--- config.mk ---
export PLATFORM = asap7
export DESIGN_NAME = alu_pipe
export DESIGN_NICKNAME = d
export VERILOG_FILES = /design/src/rtl/alu_pkg.sv /design/src/rtl/alu_shift_step.sv /design/src/rtl/alu_pipe.sv
export SDC_FILE = /design/constraint.sdc
export NUM_CORES = 1
export LEC_CHECK = 0
export BUFFER_PORTS_ARGS = -buffer_cell BUFx2_ASAP7_75t_R
export CAP_MARGIN = 20
export CORE_ASPECT_RATIO = 0.6
export CORE_MARGIN = 1
export CORE_UTILIZATION = 40
export CORNER = BC
export CTS_CLUSTER_SIZE = 10
export DETAILED_ROUTE_END_ITERATION = 10
export SYNTH_ARGS = -nofsm -noshare
export SYNTH_HDL_FRONTEND = slang
export SYNTH_HIERARCHICAL = 1
export SYNTH_MINIMUM_KEEP_SIZE = 0
export SYNTH_SLANG_ARGS = --single-unit
--- constraint.sdc ---
# times in ps, capacitances in fF
create_clock -name clk -period 1190 [get_ports clk]
set_clock_uncertainty 10 [all_clocks]
set_input_delay 119 -clock clk [delete_from_list [all_inputs] [get_ports clk]]
set_output_delay 119 -clock clk [all_outputs]
set_load 0.5 [all_outputs]
--- src/rtl/alu_pkg.sv ---
// Shared types for the handshaked ALU: function-select codes, FSM states,
// default datapath width and the shift-op classifier.
package alu_pkg;

    localparam int WIDTH_DEF = 8;

    typedef enum logic [3:0] {
        FS_ADD  = 4'd0,
        FS_SUB  = 4'd1,
        FS_AND  = 4'd2,
        FS_OR   = 4'd3,
        FS_XOR  = 4'd4,
        FS_NOTA = 4'd5,
        FS_NOTB = 4'd6,
        FS_SHL  = 4'd7,
        FS_SHR  = 4'd8,
        FS_ROL  = 4'd9,
        FS_ROR  = 4'd10,
        FS_ADC  = 4'd11,
        FS_SBC  = 4'd12,
        FS_ASR  = 4'd13,
        FS_CMP  = 4'd14,
        FS_PASS = 4'd15
    } fs_e;

    typedef enum logic [1:0] {
        ST_IDLE  = 2'd0,
        ST_SHIFT = 2'd1,
        ST_HOLD  = 2'd2
    } state_e;

    function automatic logic is_shift(input fs_e fs);
        return fs inside {FS_SHL, FS_SHR, FS_ROL, FS_ROR, FS_ASR};
    endfunction

endpackage

--- src/rtl/alu_shift_step.sv ---
// One-bit shift/rotate step: returns the value moved by one position and the
// bit that left the word (or crossed the end, for rotates).
module alu_shift_step
    import alu_pkg::*;
#(
    parameter int WIDTH = WIDTH_DEF
) (
    input  logic [WIDTH-1:0] value,
    input  fs_e              op,
    output logic [WIDTH-1:0] shifted,
    output logic             bit_out
);

    always_comb begin
        shifted = value;
        bit_out = 1'b0;
        case (op)
            FS_SHL: begin
                shifted = {value[WIDTH-2:0], 1'b0};
                bit_out = value[WIDTH-1];
            end
            FS_SHR: begin
                shifted = {1'b0, value[WIDTH-1:1]};
                bit_out = value[0];
            end
            FS_ASR: begin
                shifted = {value[WIDTH-1], value[WIDTH-1:1]};
                bit_out = value[0];
            end
            FS_ROL: begin
                shifted = {value[WIDTH-2:0], value[WIDTH-1]};
                bit_out = value[WIDTH-1];
            end
            FS_ROR: begin
                shifted = {value[0], value[WIDTH-1:1]};
                bit_out = value[0];
            end
            default: ;
        endcase
    end

endmodule

--- src/rtl/alu_pipe.sv ---
// Handshaked ALU with registered result/flags, carry register for ADC/SBC and
// bit-serial shifts.
//   state    | meaning
//   ST_IDLE  | ready for a new operation
//   ST_SHIFT | bit-serial shift/rotate in progress
//   ST_HOLD  | result valid, waiting for out_ready
module alu_pipe
    import alu_pkg::*;
#(
    parameter int WIDTH = WIDTH_DEF,
    parameter int SHW   = $clog2(WIDTH)
) (
    input  logic             clk,
    input  logic             rst,
    input  logic             in_valid,
    output logic             in_ready,
    input  logic [3:0]       FS,
    input  logic [WIDTH-1:0] A,
    input  logic [WIDTH-1:0] B,
    input  logic [SHW-1:0]   SH,
    output logic             out_valid,
    input  logic             out_ready,
    output logic [WIDTH-1:0] F,
    output logic             N,
    output logic             Z,
    output logic             C,
    output logic             V,
    output logic             busy
);

    state_e           state;
    fs_e              fs;
    fs_e              op_q;
    fs_e              step_op;
    logic [WIDTH-1:0] work;
    logic [WIDTH-1:0] step_in;
    logic [WIDTH-1:0] step_val;
    logic             step_out;
    logic [SHW-1:0]   cnt;
    logic             cf;

    logic [WIDTH-1:0] bop;
    logic             cin;
    logic [WIDTH:0]   sum;
    logic [WIDTH-1:0] res;
    logic             res_n, res_z, res_c, res_v;
    logic             accept, shift_go, use_alu, finish;

    assign fs        = fs_e'(FS);
    assign in_ready  = (state == ST_IDLE) && !rst;
    assign out_valid = (state == ST_HOLD);
    assign busy      = (state != ST_IDLE);

    assign accept   = (state == ST_IDLE) && in_valid;
    assign shift_go = is_shift(fs) && (SH != '0);
    assign use_alu  = (state == ST_IDLE) && !shift_go;
    // The first shift step happens on the accept edge, so SH=n gives latency n.
    assign finish   = (accept && (!shift_go || SH == SHW'(1)))
                    || (state == ST_SHIFT && cnt == SHW'(1));

    assign step_in = (state == ST_IDLE) ? A : work;
    assign step_op = (state == ST_IDLE) ? fs : op_q;

    alu_shift_step #(.WIDTH(WIDTH)) u_step (
        .value   (step_in),
        .op      (step_op),
        .shifted (step_val),
        .bit_out (step_out)
    );

    always_comb begin
        bop = B;
        cin = 1'b0;
        case (fs)
            FS_SUB, FS_CMP: begin bop = ~B; cin = 1'b1; end
            FS_ADC:         cin = cf;
            FS_SBC:         begin bop = ~B; cin = cf; end
            default: ;
        endcase
        sum = {1'b0, A} + {1'b0, bop} + {{WIDTH{1'b0}}, cin};

        res   = A;
        res_c = 1'b0;
        res_v = 1'b0;
        if (use_alu) begin
            case (fs)
                FS_ADD, FS_SUB, FS_ADC, FS_SBC, FS_CMP: begin
                    res   = (fs == FS_CMP) ? A : sum[WIDTH-1:0];
                    res_c = sum[WIDTH];
                    res_v = (A[WIDTH-1] == bop[WIDTH-1]) && (sum[WIDTH-1] != A[WIDTH-1]);
                end
                FS_AND:  res = A & B;
                FS_OR:   res = A | B;
                FS_XOR:  res = A ^ B;
                FS_NOTA: res = ~A;
                FS_NOTB: res = ~B;
                default: res = A;
            endcase
        end else begin
            res   = step_val;
            res_c = step_out;
        end
        // CMP leaves A in F but reports the sign/zero of the difference.
        res_n = (use_alu && fs == FS_CMP) ? sum[WIDTH-1] : res[WIDTH-1];
        res_z = (use_alu && fs == FS_CMP) ? (sum[WIDTH-1:0] == '0) : (res == '0);
    end

    always_ff @(posedge clk) begin
        if (rst) begin
            state <= ST_IDLE;
            F     <= '0;
            N     <= 1'b0;
            Z     <= 1'b0;
            C     <= 1'b0;
            V     <= 1'b0;
            cf    <= 1'b0;
            cnt   <= '0;
            work  <= '0;
            op_q  <= FS_ADD;
        end else if (finish) begin
            F     <= res;
            N     <= res_n;
            Z     <= res_z;
            C     <= res_c;
            V     <= res_v;
            cf    <= res_c;
            cnt   <= '0;
            state <= ST_HOLD;
        end else if (accept) begin
            work  <= step_val;
            cnt   <= SH - SHW'(1);
            op_q  <= fs;
            state <= ST_SHIFT;
        end else begin
            case (state)
                ST_SHIFT: begin
                    work <= step_val;
                    cnt  <= cnt - SHW'(1);
                end
                ST_HOLD:  if (out_ready) state <= ST_IDLE;
                default:  ;
            endcase
        end
    end

endmodule

--- asap7_excerpts/config.mk ---
# Some lines of asap7/config.mk
# A value set with ?= is a default, which the design's own settings replace.
export DONT_USE_CELLS          = *x1p*_ASAP7* *xp*_ASAP7*
export DONT_USE_CELLS          += SDF* ICG*
export IO_PLACER_H             ?= M4
export IO_PLACER_V             ?= M5
export MIN_ROUTING_LAYER       ?= M2
export MIN_CLK_ROUTING_LAYER   ?= M4
export MAX_ROUTING_LAYER       ?= M7
--- asap7_excerpts/tech.lef ---
# Some lines of asap7/lef/asap7_tech_1x_201209.lef
LAYER M2
  TYPE ROUTING ;
  DIRECTION HORIZONTAL ;
  WIDTH 0.018 ;
  PITCH 0.045 0.036 ;
END M2
LAYER M3
  TYPE ROUTING ;
  DIRECTION VERTICAL ;
  PITCH 0.036 ;
  WIDTH 0.018 ;
END M3
LAYER M4
  TYPE ROUTING ;
  DIRECTION HORIZONTAL ;
  PITCH 0.048 ;
  WIDTH 0.024 ;
END M4
LAYER M5
  TYPE ROUTING ;
  DIRECTION VERTICAL ;
  PITCH 0.048 ;
  WIDTH 0.024 ;
END M5
LAYER M6
  TYPE ROUTING ;
  DIRECTION HORIZONTAL ;
  PITCH 0.064 ;
  WIDTH 0.032 ;
END M6
LAYER M7
  TYPE ROUTING ;
  DIRECTION VERTICAL ;
  PITCH 0.064 ;
  WIDTH 0.032 ;
  TYPE ROUTING ;
  DIRECTION VERTICAL ;
END M7
# Some lines of asap7/lef/asap7sc7p5t_28_R_1x_220121a.lef
SITE asap7sc7p5t
  CLASS CORE ;
  SIZE 0.054 BY 0.270 ;
END asap7sc7p5t
--- asap7_excerpts/setRC.tcl ---
# Some lines of asap7/setRC.tcl
# kohm/um and fF/um, for estimates until the routed wires are extracted.
set_layer_rc -layer M2 -resistance 4.62311E-02 -capacitance 1.84542E-01
set_layer_rc -layer M3 -resistance 3.63251E-02 -capacitance 1.53955E-01
set_layer_rc -layer M4 -resistance 2.03083E-02 -capacitance 1.89434E-01
set_layer_rc -layer M5 -resistance 1.93005E-02 -capacitance 1.71593E-01
set_layer_rc -layer M6 -resistance 1.18619E-02 -capacitance 1.76146E-01
set_layer_rc -layer M7 -resistance 1.25311E-02 -capacitance 1.47030E-01
set_wire_rc -signal -resistance 3.23151E-02 -capacitance 1.73323E-01
set_wire_rc -clock -resistance 5.13971E-02 -capacitance 1.44549E-01
--- asap7_excerpts/cells.lib ---
/* Excerpt of the cell library that the flow read, with its values unchanged. Cells: for some kinds
   of gate, the type with the most total area after synthesis (run 1). Some cells of the worst setup
   path after synthesis (run 1) are included. Delay tables are given for some arcs of that path.
   Further tables are examples, with their first few index points only. All files have the units and
   conditions of the first. Other cells, attributes and tables are omitted. */
/* asap7/lib/NLDM/asap7sc7p5t_AO_RVT_FF_nldm_211120.lib.gz */
library (asap7sc7p5t_AO_RVT_FF_nldm_211120) {
  delay_model : table_lookup;
  capacitive_load_unit (1,ff);
  leakage_power_unit : "1pW";
  time_unit : "1ps";
  voltage_unit : "1V";
  nom_temperature : 0;
  nom_voltage : 0.77;
  operating_conditions (PVT_0P77V_0C) {
    process : 1;
    temperature : 0;
    voltage : 0.77;
  }
  cell (AO21x1_ASAP7_75t_R) {
    area : 0.08748;
    leakage_power () {
      value : 82.0151;
    }
    pin (Y) {
      direction : output;
      function : "(A1 * A2) + (B)";
      max_capacitance : 46.08;
    }
    pin (A1) {
      direction : input;
      capacitance : 0.620008;
    }
    pin (A2) {
      direction : input;
      capacitance : 0.634173;
    }
    pin (B) {
      direction : input;
      capacitance : 0.634463;
    }
  }
}
/* asap7/lib/NLDM/asap7sc7p5t_OA_RVT_FF_nldm_211120.lib.gz */
library (asap7sc7p5t_OA_RVT_FF_nldm_211120) {
  lu_table_template (delay_template_7x7_x1) {
    variable_1 : input_net_transition;
    variable_2 : total_output_net_capacitance;
  }
  cell (OA211x2_ASAP7_75t_R) {
    area : 0.11664;
    leakage_power () {
      value : 109.87;
    }
    pin (Y) {
      direction : output;
      function : "(A1 * B * C) + (A2 * B * C)";
      max_capacitance : 92.16;
    }
    pin (A1) {
      direction : input;
      capacitance : 0.541166;
    }
    pin (A2) {
      direction : input;
      capacitance : 0.570419;
    }
    pin (B) {
      direction : input;
      capacitance : 0.437017;
    }
    pin (C) {
      direction : input;
      capacitance : 0.447261;
    }
  }
  cell (OA21x2_ASAP7_75t_R) {
    area : 0.10206;
    pin (Y) {
      direction : output;
      function : "(A1 * B) + (A2 * B)";
      max_capacitance : 92.16;
      timing () {
        related_pin : "A2";
        timing_sense : positive_unate;
        timing_type : combinational;
        cell_fall (delay_template_7x7_x1) {
          index_1 ("5, 10, 20, 40, 80, 160, 320");
          index_2 ("1.44, 2.88, 5.76, 11.52, 23.04, 46.08, 92.16");
          values ( \
            "16.8908, 19.3758, 23.4994, 30.7403, 44.3639, 71.1847, 124.669", \
            "18.2879, 20.7219, 24.8418, 32.0861, 45.7278, 72.5619, 126.048", \
            "21.2878, 23.7336, 27.8441, 35.063, 48.6815, 75.5031, 128.989", \
            "25.9783, 28.526, 32.736, 40.0696, 53.6931, 80.4713, 133.941", \
            "32.7493, 35.4234, 39.6951, 47.078, 60.8561, 87.7316, 141.215", \
            "42.1868, 45.1017, 49.6483, 57.189, 70.8879, 97.8209, 151.503", \
            "55.9443, 59.1944, 64.178, 72.1613, 86.1501, 112.922, 166.247" \
          );
        }
      }
    }
    pin (A1) {
      direction : input;
      capacitance : 0.618357;
    }
    pin (A2) {
      direction : input;
      capacitance : 0.64849;
    }
    pin (B) {
      direction : input;
      capacitance : 0.636321;
    }
  }
}
/* asap7/lib/NLDM/asap7sc7p5t_SIMPLE_RVT_FF_nldm_211120.lib.gz */
library (asap7sc7p5t_SIMPLE_RVT_FF_nldm_250407) {
  lu_table_template (delay_template_7x7) {
    variable_1 : input_net_transition;
    variable_2 : total_output_net_capacitance;
  }
  cell (OR3x1_ASAP7_75t_R) {
    area : 0.08748;
    pin (Y) {
      direction : output;
      function : "(A) + (B) + (C)";
      max_capacitance : 46.08;
      timing () {
        related_pin : "C";
        timing_sense : positive_unate;
        timing_type : combinational;
        cell_fall (delay_template_7x7) {
          index_1 ("5, 10, 20, 40, 80, 160, 320");
          index_2 ("0.72, 1.44, 2.88, 5.76, 11.52, 23.04, 46.08");
          values ( \
            "19.7481, 22.3152, 26.5745, 33.9556, 47.627, 74.3527, 127.546", \
            "20.6325, 23.1986, 27.4568, 34.8433, 48.5186, 75.2448, 128.466", \
            "22.3352, 24.8895, 29.1497, 36.5426, 50.231, 76.9363, 130.167", \
            "24.8863, 27.5249, 31.9081, 39.4055, 53.1461, 79.8719, 133.097", \
            "28.8688, 31.6153, 36.1276, 43.787, 57.6517, 84.5071, 137.781", \
            "35.5537, 38.5003, 43.2339, 51.0964, 65.1403, 92.0723, 145.468", \
            "46.9844, 50.262, 55.4162, 63.687, 78.1133, 105.19, 158.615" \
          );
        }
      }
    }
    pin (A) {
      direction : input;
      capacitance : 0.653695;
    }
    pin (B) {
      direction : input;
      capacitance : 0.613187;
    }
    pin (C) {
      direction : input;
      capacitance : 0.646268;
    }
  }
  cell (XNOR2x2_ASAP7_75t_R) {
    area : 0.16038;
    cell_leakage_power : 154.365;
    leakage_power () {
      value : 154.365;
    }
    pin (Y) {
      direction : output;
      function : "(A * B) + (!A * !B)";
      max_capacitance : 92.16;
    }
    pin (A) {
      direction : input;
      capacitance : 1.08224;
    }
    pin (B) {
      direction : input;
      capacitance : 1.01434;
    }
  }
}
/* asap7/lib/NLDM/asap7sc7p5t_SEQ_RVT_FF_nldm_220123.lib */
library (asap7sc7p5t_SEQ_RVT_FF_nldm_220123) {
  power_lut_template (passive_power_template_7x1) {
    variable_1 : input_transition_time;
  }
  cell (DFFHQNx1_ASAP7_75t_R) {
    area : 0.2916;
    leakage_power () {
      value : 150.698;
    }
    pin (QN) {
      direction : output;
      function : "IQN";
      max_capacitance : 46.08;
    }
    pin (CLK) {
      direction : input;
      capacitance : 0.52201;
      internal_power () {
        when : "(!D * !QN)";
        fall_power (passive_power_template_7x1) {
          index_1 ("5, 10, 20");
          values ( \
            "0.729938, 0.724046, 0.718802" \
          );
        }
      }
    }
    pin (D) {
      direction : input;
      capacitance : 0.62135;
    }
    ff (IQN,IQNN) {
      clocked_on : "CLK";
      next_state : "!D";
    }
  }
}
-- Use of the excerpt's cells after synthesis (run 1)
- cells by type (library cell ; number ; area (sq um)):
    DFFHQNx1 ; 29 ; 8.456
    AO21x1 ; 51 ; 4.461
    OA211x2 ; 32 ; 3.732
    XNOR2x2 ; 21 ; 3.368
    OA21x2 ; 20 ; 2.041
    OR3x1 ; 23 ; 2.012
    types not in the excerpt (40) ; 309 ; 30.793
    total ; 485 ; 54.865

-- Cell delays on the worst setup path before layout (run 1)
OpenSTA, ideal clock, no wires.
- kind: input-to-reg
- arrival at the input port: 119.0 ps
- arcs (library cell ; arc ; edges ; input slew (ps) ; output load (fF) ; cell delay (ps) ; output arrival (ps)):
    BUFx2 ; A to Y ; fall to fall ; 0.0 ; 5.75 ; 17.8 ; 136.8
    BUFx2 ; A to Y ; fall to fall ; 17.2 ; 6.37 ; 24.0 ; 160.8
    BUFx2 ; A to Y ; fall to fall ; 18.8 ; 5.48 ; 23.4 ; 184.3
    OA21x2 ; A1 to Y ; fall to fall ; 16.8 ; 0.65 ; 18.2 ; 202.4
    OR3x1 ; C to Y ; fall to fall ; 6.3 ; 0.63 ; 19.7 ; 222.1
    OA21x2 ; B to Y ; fall to fall ; 8.2 ; 1.65 ; 13.8 ; 235.9
    FAx1 ; CI to CON ; fall to rise ; 8.7 ; 3.85 ; 31.1 ; 267.0
    FAx1 ; CI to CON ; rise to fall ; 58.9 ; 2.75 ; 33.7 ; 300.7
    OA21x2 ; A2 to Y ; fall to fall ; 44.9 ; 0.59 ; 25.3 ; 326.0
    OA33x2 ; B2 to Y ; fall to fall ; 7.3 ; 3.41 ; 30.4 ; 356.5
    NAND2x1 ; B to Y ; fall to rise ; 17.7 ; 1.08 ; 10.8 ; 367.3
    XNOR2x2 ; A to Y ; rise to fall ; 14.7 ; 1.08 ; 26.3 ; 393.6
    OA211x2 ; A2 to Y ; fall to fall ; 7.7 ; 1.22 ; 22.5 ; 416.1
    OA211x2 ; A2 to Y ; fall to fall ; 10.7 ; 0.44 ; 21.8 ; 438.0
    OA211x2 ; C to Y ; fall to fall ; 8.7 ; 1.16 ; 27.7 ; 465.7
    OA31x2 ; A3 to Y ; fall to fall ; 10.5 ; 0.62 ; 16.5 ; 482.3
- arrival: 482.3 ps
- data required time: 1171.5 ps
- slack: 689.3 ps

==> run summary, run 1 <==
Status = completed
HP Class = flip-flop to flip-flop
Clock sink count = 29
Clk buf depth = 2
M3 WL = 548 microns
Die width = 17.1 microns
Top FF cell, synth = DFFHQNx1
Placed cell area = 56.3 sq um
Reg-to-Reg Start = state[0]
Reg-to-reg setup timing slack = 722 ps
Critical Path Fanout Max = 29
CP dominant cell by count = OA211x2
Fraction of registers with async set/reset = 0%
DPL Wire Length = 1120 microns
CP max-delay cell = INVx1
Xor-xnor portion of the synthesized cell area = 7.33%
Initial Utilization = 40.9%
Dpl ws = 595 ps
Yosys cell types = 46
CTS tree = built
Final nets = 520
Hold_sp = F[3]
Postcts setup bufs = 0
Final hold violations = 0
Critical Path End = Z
Cell area after layout = 57.1 sq um
Crit-path cells = BUFx2 > INVx1 > OR3x1 > AND2x4 > XNOR2x2 > FAx1 > FAx1 > OA21x2 > OA33x2 > NAND2x1 > XNOR2x2 > OA211x2 > OA211x2 > OA211x2 > OA31x2
Startpoint Class = input port
CP top delay family = compound AO/OA/AOI/OAI gates
Fmax = 1.81 GHz
Final Core Density = 42.5%
Yosys warns = 33
Core Rows = 33
Setup TNS = 0 ps
Root Buffer = BUFx4
Number of global-route vias before repair = 4046
R2R depth = 15
Final instance count without filler cells = 558
Cell depth of the worst setup path = 15
Crit path setup slack, layout = 639 ps
Buf/Inv on CP = 2
Leakage = 35.6 nW
Total power = 0.187 mW
Max_slew headroom = 61.8%
Die Y = 11.1 microns
Number of synthesized register bits = 29
CP endpoint kind = flip-flop
RSZ-0062 raised after global routing = false
Largest family of logic cells by synthesized area = compound AO/OA/AOI/OAI gates
Post-synthesis simple-gate area fraction = 28.1%
Capturing point of the worst reg2reg path = Z
Final Max Tran Viols = 0
Mapped Cells = 485
Commonest non-fill, non-tap cell in the layout = AO21x1
Via/cell ratio = 8.38
Syn_area_per_cell = 0.113 sq um
Hold-fix buffers, CTS = 0
GRT Overall Usage = 8.82%
Slowest stage delay, CP = 53 ps
Most frequent cells in the layout = 51 x AO21x1, 46 x INVx1, 42 x BUFx2
H-tree depth = 2
Die area = 190 sq um
Adder-cell share of the synthesized area = 1.22%
Kind of critical path = input port to flip-flop
Crit path required time = 1219 ps
WL M2 = 612 microns
Total grt overflow = 0
Post-Place Cells = 550
Antenna diodes = 0
Total wire length = 1410 microns
Post-route ant nets = 0
Largest net degree at the start of global routing = 30
Clk slew on worst S/H paths = 15 ps
Post-CTS sizing = 0
M4 WL = 231 microns
Core area = 134 sq um
Fin crit period = 551 ps
Layout cell share with drive strength beyond 1 = 40.4%
Final worst-path cycle share = 46.3%
First-pass GRT wire length = 2150 microns
VDD IR-drop max = 0.000812 V
Fin Hold WS = 26.1 ps
Wire per inst = 2.53 microns
Slew @ Worst Pin = 122 ps
Max Cap Viol = 0
Sequential area share after synthesis = 15.4%
Compound-cell area share of the yosys netlist = 37.7%
Pwr Density = 3270 nW/um^2
Clock buffer count from CTS = 5
Detailed-route DRC error count = 0
Layout area overhead = 4.07%
Final setup fails = 0
Clock Latency Late Sink = 41 ps
Crit. Startpoint = FS[0]
Input/output buffers = 41
First-pass DRT Iterations = 4
IO Pins = 42
Fill cells = 723
First DRT Iteration DRCs = 125
Routability cong. = 0.587
Vias = 4674
Post-Syn Nets = 514
Crit path DAT = 580 ps
Synth Cell Area = 54.9 sq um
-- worst min-delay path by stage --
stage | cells after the start | end | slack (ps)
finish | 1 | F[3] | 26
detailed placement | 1 | F[3] | 26
floorplan | 1 | F[3] | 24
CTS | 1 | F[3] | 26
global route | 1 | F[3] | 28
global placement | 1 | F[5] | 26
-- cells in the mapped netlist (all sizes together) (7+ instances only) --
| cell | instances | area (sq um) |
|---|---|---|
| DFFHQN | 29 | 8.46 |
| XNOR2 | 22 | 3.54 |
| AO221 | 14 | 2.14 |
| AO21 | 51 | 4.46 |
| OR2 | 12 | 1.05 |
| AND2 | 34 | 3.09 |
| AO32 | 14 | 1.63 |
| BUF | 42 | 3.46 |
| AND3 | 12 | 1.05 |
| OA21 | 20 | 2.04 |
| OR3 | 23 | 2.01 |
| NAND2 | 35 | 3.06 |
| NOR2 | 27 | 2.36 |
| INV | 48 | 2.13 |
| OAI21 | 7 | 0.816 |
| OA211 | 32 | 3.73 |
-- cells by family after synthesis --
| kind of cell | after synthesis |
|---|---|
| compound gates | 174 |
| buf+inv | 90 |
| fa+ha+maj | 4 |
| simple gates | 163 |
| xor+xnor | 25 |
| flops | 29 |
-- state kept, by name, summed over array words and instances (netlist names) --
name	flops
cnt	3
cf	1
V	1
F	8
work	8
Z	1
op_q	4
N	1
state	2
-- routing by layer --
metal | vias to the layer above | track usage (%) | part of all wire [%]
M6 | 0 | 0 | 0
M7 | - | 0 | 0
M3 | 378 | 13.8 | 39
M1 | 1745 | - | -
M5 | 0 | 0.918 | 1.2
M2 | 2526 | 24.5 | 43
M4 | 25 | 3.99 | 16
-- area by class of cell --
cell class | count | area, sq um | share of cell area, %
clock inverter | 1 | 0.0729 | 0.128
tap | 66 | 1.92 | 3.37
sequential | 29 | 8.46 | 14.8
clock buffer | 7 | 0.700 | 1.23
inverter | 48 | 2.13 | 3.73
timing repair buffer | 41 | 2.99 | 5.23
multi-input combinational | 366 | 40.8 | 71.5
-- where the power goes --
group          switching (mW)  internal (mW)
registers             0.00422         0.0456
clock network          0.0137         0.0136
logic                  0.0575         0.0520
total                  0.0754          0.111
(Power assumes the default switching activity.)
==> run 2, diff against run 1 <==
- ABC_AREA: not set -> 1
- clock period: 1190 -> 580 ps (I/O delays scaled with it)
==> run 2 against run 1 <==
Sequential share of layout area shrank 0.99 points. Cell count is 13% higher. Count of clock-buffer cells in the layout increased by 1. Total power grew 110%. Critical path type unchanged. Critical endpoint unchanged.
==> run summary, run 2 <==
Core Rows = 33 (unchanged)
Kind of critical path = input port to flip-flop (unchanged)
Final Max Tran Viols = 0 (unchanged)
First-pass DRT Iterations = 4 (unchanged)
Die area = 195 sq um (was 190 sq um)
Detailed-route DRC error count = 0 (unchanged)
Core area = 137 sq um (was 134 sq um)
CP endpoint kind = flip-flop (unchanged)
Hold-fix buffers, CTS = 0 (unchanged)
Slowest stage delay, CP = 63 ps (was 53 ps)
Final setup fails = 0 (unchanged)
Adder-cell share of the synthesized area = 0.719% (was 1.22%)
Sequential area share after synthesis = 14.9% (was 15.4%)
Clock buffer count from CTS = 5 (unchanged)
Synth Cell Area = 56.8 sq um (was 54.9 sq um)
CP max-delay cell = FAx1 (was INVx1)
Die width = 17.4 microns (was 17.1 microns)
Compound-cell area share of the yosys netlist = 34.9% (was 37.7%)
Number of synthesized register bits = 29 (unchanged)
Most frequent cells in the layout = 91 x INVx1, 63 x NAND2x1, 55 x NOR2x1 (was 51 x AO21x1, 46 x INVx1, 42 x BUFx2)
Pwr Density = 6510 nW/um^2 (was 3270 nW/um^2)
Clk buf depth = 2 (unchanged)
Number of global-route vias before repair = 4043 (was 4046)
Yosys cell types = 40 (was 46)
Root Buffer = BUFx4 (unchanged)
Largest net degree at the start of global routing = 17 (was 30)
Cell taking the most area after synthesis = DFFHQNx1 (unchanged)
Max_slew headroom = 67.8% (was 61.8%)
Clock sink count = 29 (unchanged)
Slew @ Worst Pin = 103 ps (was 122 ps)
Dpl ws = 133 ps (was 595 ps)
Wire per inst = 2.13 microns (was 2.53 microns)
Xor-xnor portion of the synthesized cell area = 1.74% (was 7.33%)
DPL Wire Length = 1150 microns (was 1120 microns)
Max Cap Viol = 0 (unchanged)
Post-Place Cells = 622 (was 550)
GRT Overall Usage = 8.65% (was 8.82%)
Total grt overflow = 0 (unchanged)
Final instance count without filler cells = 630 (was 558)
Critical Path Fanout Max = 10 (was 29)
Layout area overhead = 7.72% (was 4.07%)
Clock Latency Late Sink = 41 ps (about the same)
RSZ-0062 raised after global routing = false (unchanged)
Cell with the most instances after synthesis = INVx1 (was AO21x1)
Fraction of registers with async set/reset = 0% (unchanged)
CP top delay family = simple AND/OR/NAND/NOR gates (was compound AO/OA/AOI/OAI gates)
Via/cell ratio = 7.27 (was 8.38)
Syn_area_per_cell = 0.107 sq um (was 0.113 sq um)
IO Pins = 42 (unchanged)
VDD IR-drop max = 0.00180 V (was 0.000812 V)
Top FF cell, synth = DFFHQNx1 (unchanged)
Total power = 0.398 mW (was 0.187 mW)
Largest family of logic cells by synthesized area = simple AND/OR/NAND/NOR gates (was compound AO/OA/AOI/OAI gates)
Top post-synthesis cells by count = 91 x INVx1, 63 x NAND2x1, 55 x NOR2x1 (was 51 x AO21x1, 46 x INVx1, 35 x BUFx2, 35 x NAND2x1)
Antenna diodes = 0 (unchanged)
HP Class = input port to flip-flop (was flip-flop to flip-flop)
H-tree depth = 2 (unchanged)
Fin Hold WS = 17.6 ps (was 26.1 ps)
Total wire length = 1340 microns (was 1410 microns)
Placed cell area = 60.2 sq um (was 56.3 sq um)
Synth area leaders = DFFHQNx1 15%, AOI21x1 10%, NAND2x1 9.7%, NOR2x1 8.5%, OAI21x1 7.6% (was DFFHQNx1 15%, AO21x1 8.1%, OA211x2 6.8%, XNOR2x2 6.1%, NAND2x1 5.6%)
Crit path DAT = 431 ps (was 580 ps)
First DRT Iteration DRCs = 129 (was 125)
Final nets = 592 (was 520)
Commonest non-fill, non-tap cell in the layout = INVx1 (was AO21x1)
Post-Syn Nets = 562 (was 514)
Clk slew on worst S/H paths = 15 ps (about the same)
Final worst-path cycle share = 69.4%
Post-CTS sizing = 0 (unchanged)
Final Core Density = 44.8% (was 42.5%)
Layout cell share with drive strength beyond 1 = 22.7% (was 40.4%)
Fin crit period = 402 ps
Routability cong. = 0.587 (about the same)
CTS tree = built (unchanged)
Postcts setup bufs = 0 (unchanged)
Die Y = 11.2 microns (was 11.1 microns)
Input/output buffers = 41 (unchanged)
CP dominant cell by count = NOR2x1 (was OA211x2)
Startpoint Class = input port (unchanged)
Vias = 4580 (was 4674)
Post-route ant nets = 0 (unchanged)
Post-synthesis simple-gate area fraction = 37.0% (was 28.1%)
Crit-path cells = BUFx2 > INVx3 > NOR2x2 > NAND2x2 > NAND2x2 > NOR2x2 > XOR2x2 > FAx1 > FAx1 > OAI21x1 > NOR2x1 > AOI21x1 > NOR3x1 > NAND3x1 > NOR2x1 > NAND2x1 > NOR2x1 > NAND3x1 > AOI21x1 (was BUFx2 > INVx1 > OR3x1 > AND2x4 > XNOR2x2 > FAx1 > FAx1 > OA21x2 > OA33x2 > NAND2x1 > XNOR2x2 > OA211x2 > OA211x2 > OA211x2 > OA31x2)
Initial Utilization = 41.6% (was 40.9%)
Final hold violations = 0 (unchanged)
Mapped Cells = 533 (was 485)
First-pass GRT wire length = 2130 microns (was 2150 microns)
Leakage = 37.2 nW (was 35.6 nW)
Status = completed (unchanged)
Fill cells = 756 (was 723)
Yosys warns = 33 (unchanged)
Buf/Inv on CP = 2 (unchanged)
Crit path required time = 609 ps (was 1219 ps)
Setup TNS = 0 ps (unchanged)
Crit path setup slack, layout = 178 ps (was 639 ps)
Biggest regs = F: 8 flops, work: 8 flops, op_q: 4 flops (unchanged)
Fmax = 2.49 GHz
Cell area after layout = 61.2 sq um (was 57.1 sq um)
Top cell type's share of synthesized area = 14.9% (was 15.4%)
## run 2: cell type report
type                            instances  area [sq um]  share of cell area, %
Timing Repair Buffer                   41          2.99                   4.88
Multi-Input combinational cell        387          42.2                   69.0
Tap cell                               66          1.92                   3.14
Clock buffer                            8          1.05                   1.72
Inverter                               99          4.55                   7.43
Sequential cell                        29          8.46                   13.8
## run 2: metal layers
metal	up-vias	part of all wire [%]	routed length, microns	track usage, %
M1	1805	-	-	-
M2	2458	49	655	25.4
M3	296	37	500	12.9
M4	21	13	174	3.16
M5	0	0.82	11	0.908
M6	0	0	0	0
M7	-	0	0	0
## run 2: path summary, 6_finish.rpt
kind | start | endpoint | slack, ps | depth (start not counted)
worst min register to register | F[2] | F[2] | 26 | 1
worst min-delay path | rst | Z | 18 | 2
worst max-delay path | FS[1] | Z | 178 | 19
worst max register to register | state[1] | Z | 188 | 20
## run 2: report_power, final
group | switching, mW | internal (mW) | leakage (nW)
Clock | 0.0286 | 0.0459 | 0.881
Combinational | 0.140 | 0.0818 | 31.6
Sequential | 0.00770 | 0.0939 | 4.71
Total | 0.177 | 0.222 | 37.2
## run 2: cells by family (layout without fill, tap and decap cells)
group | Yosys count | count (layout)
xor gates and xnor gates | 6 | 6
adders and majority gates | 2 | 2
AOI/OAI and AO/OA | 173 | 173
and+or+nand+nor | 206 | 206
buffers and inverters | 117 | 148
DFF | 29 | 29
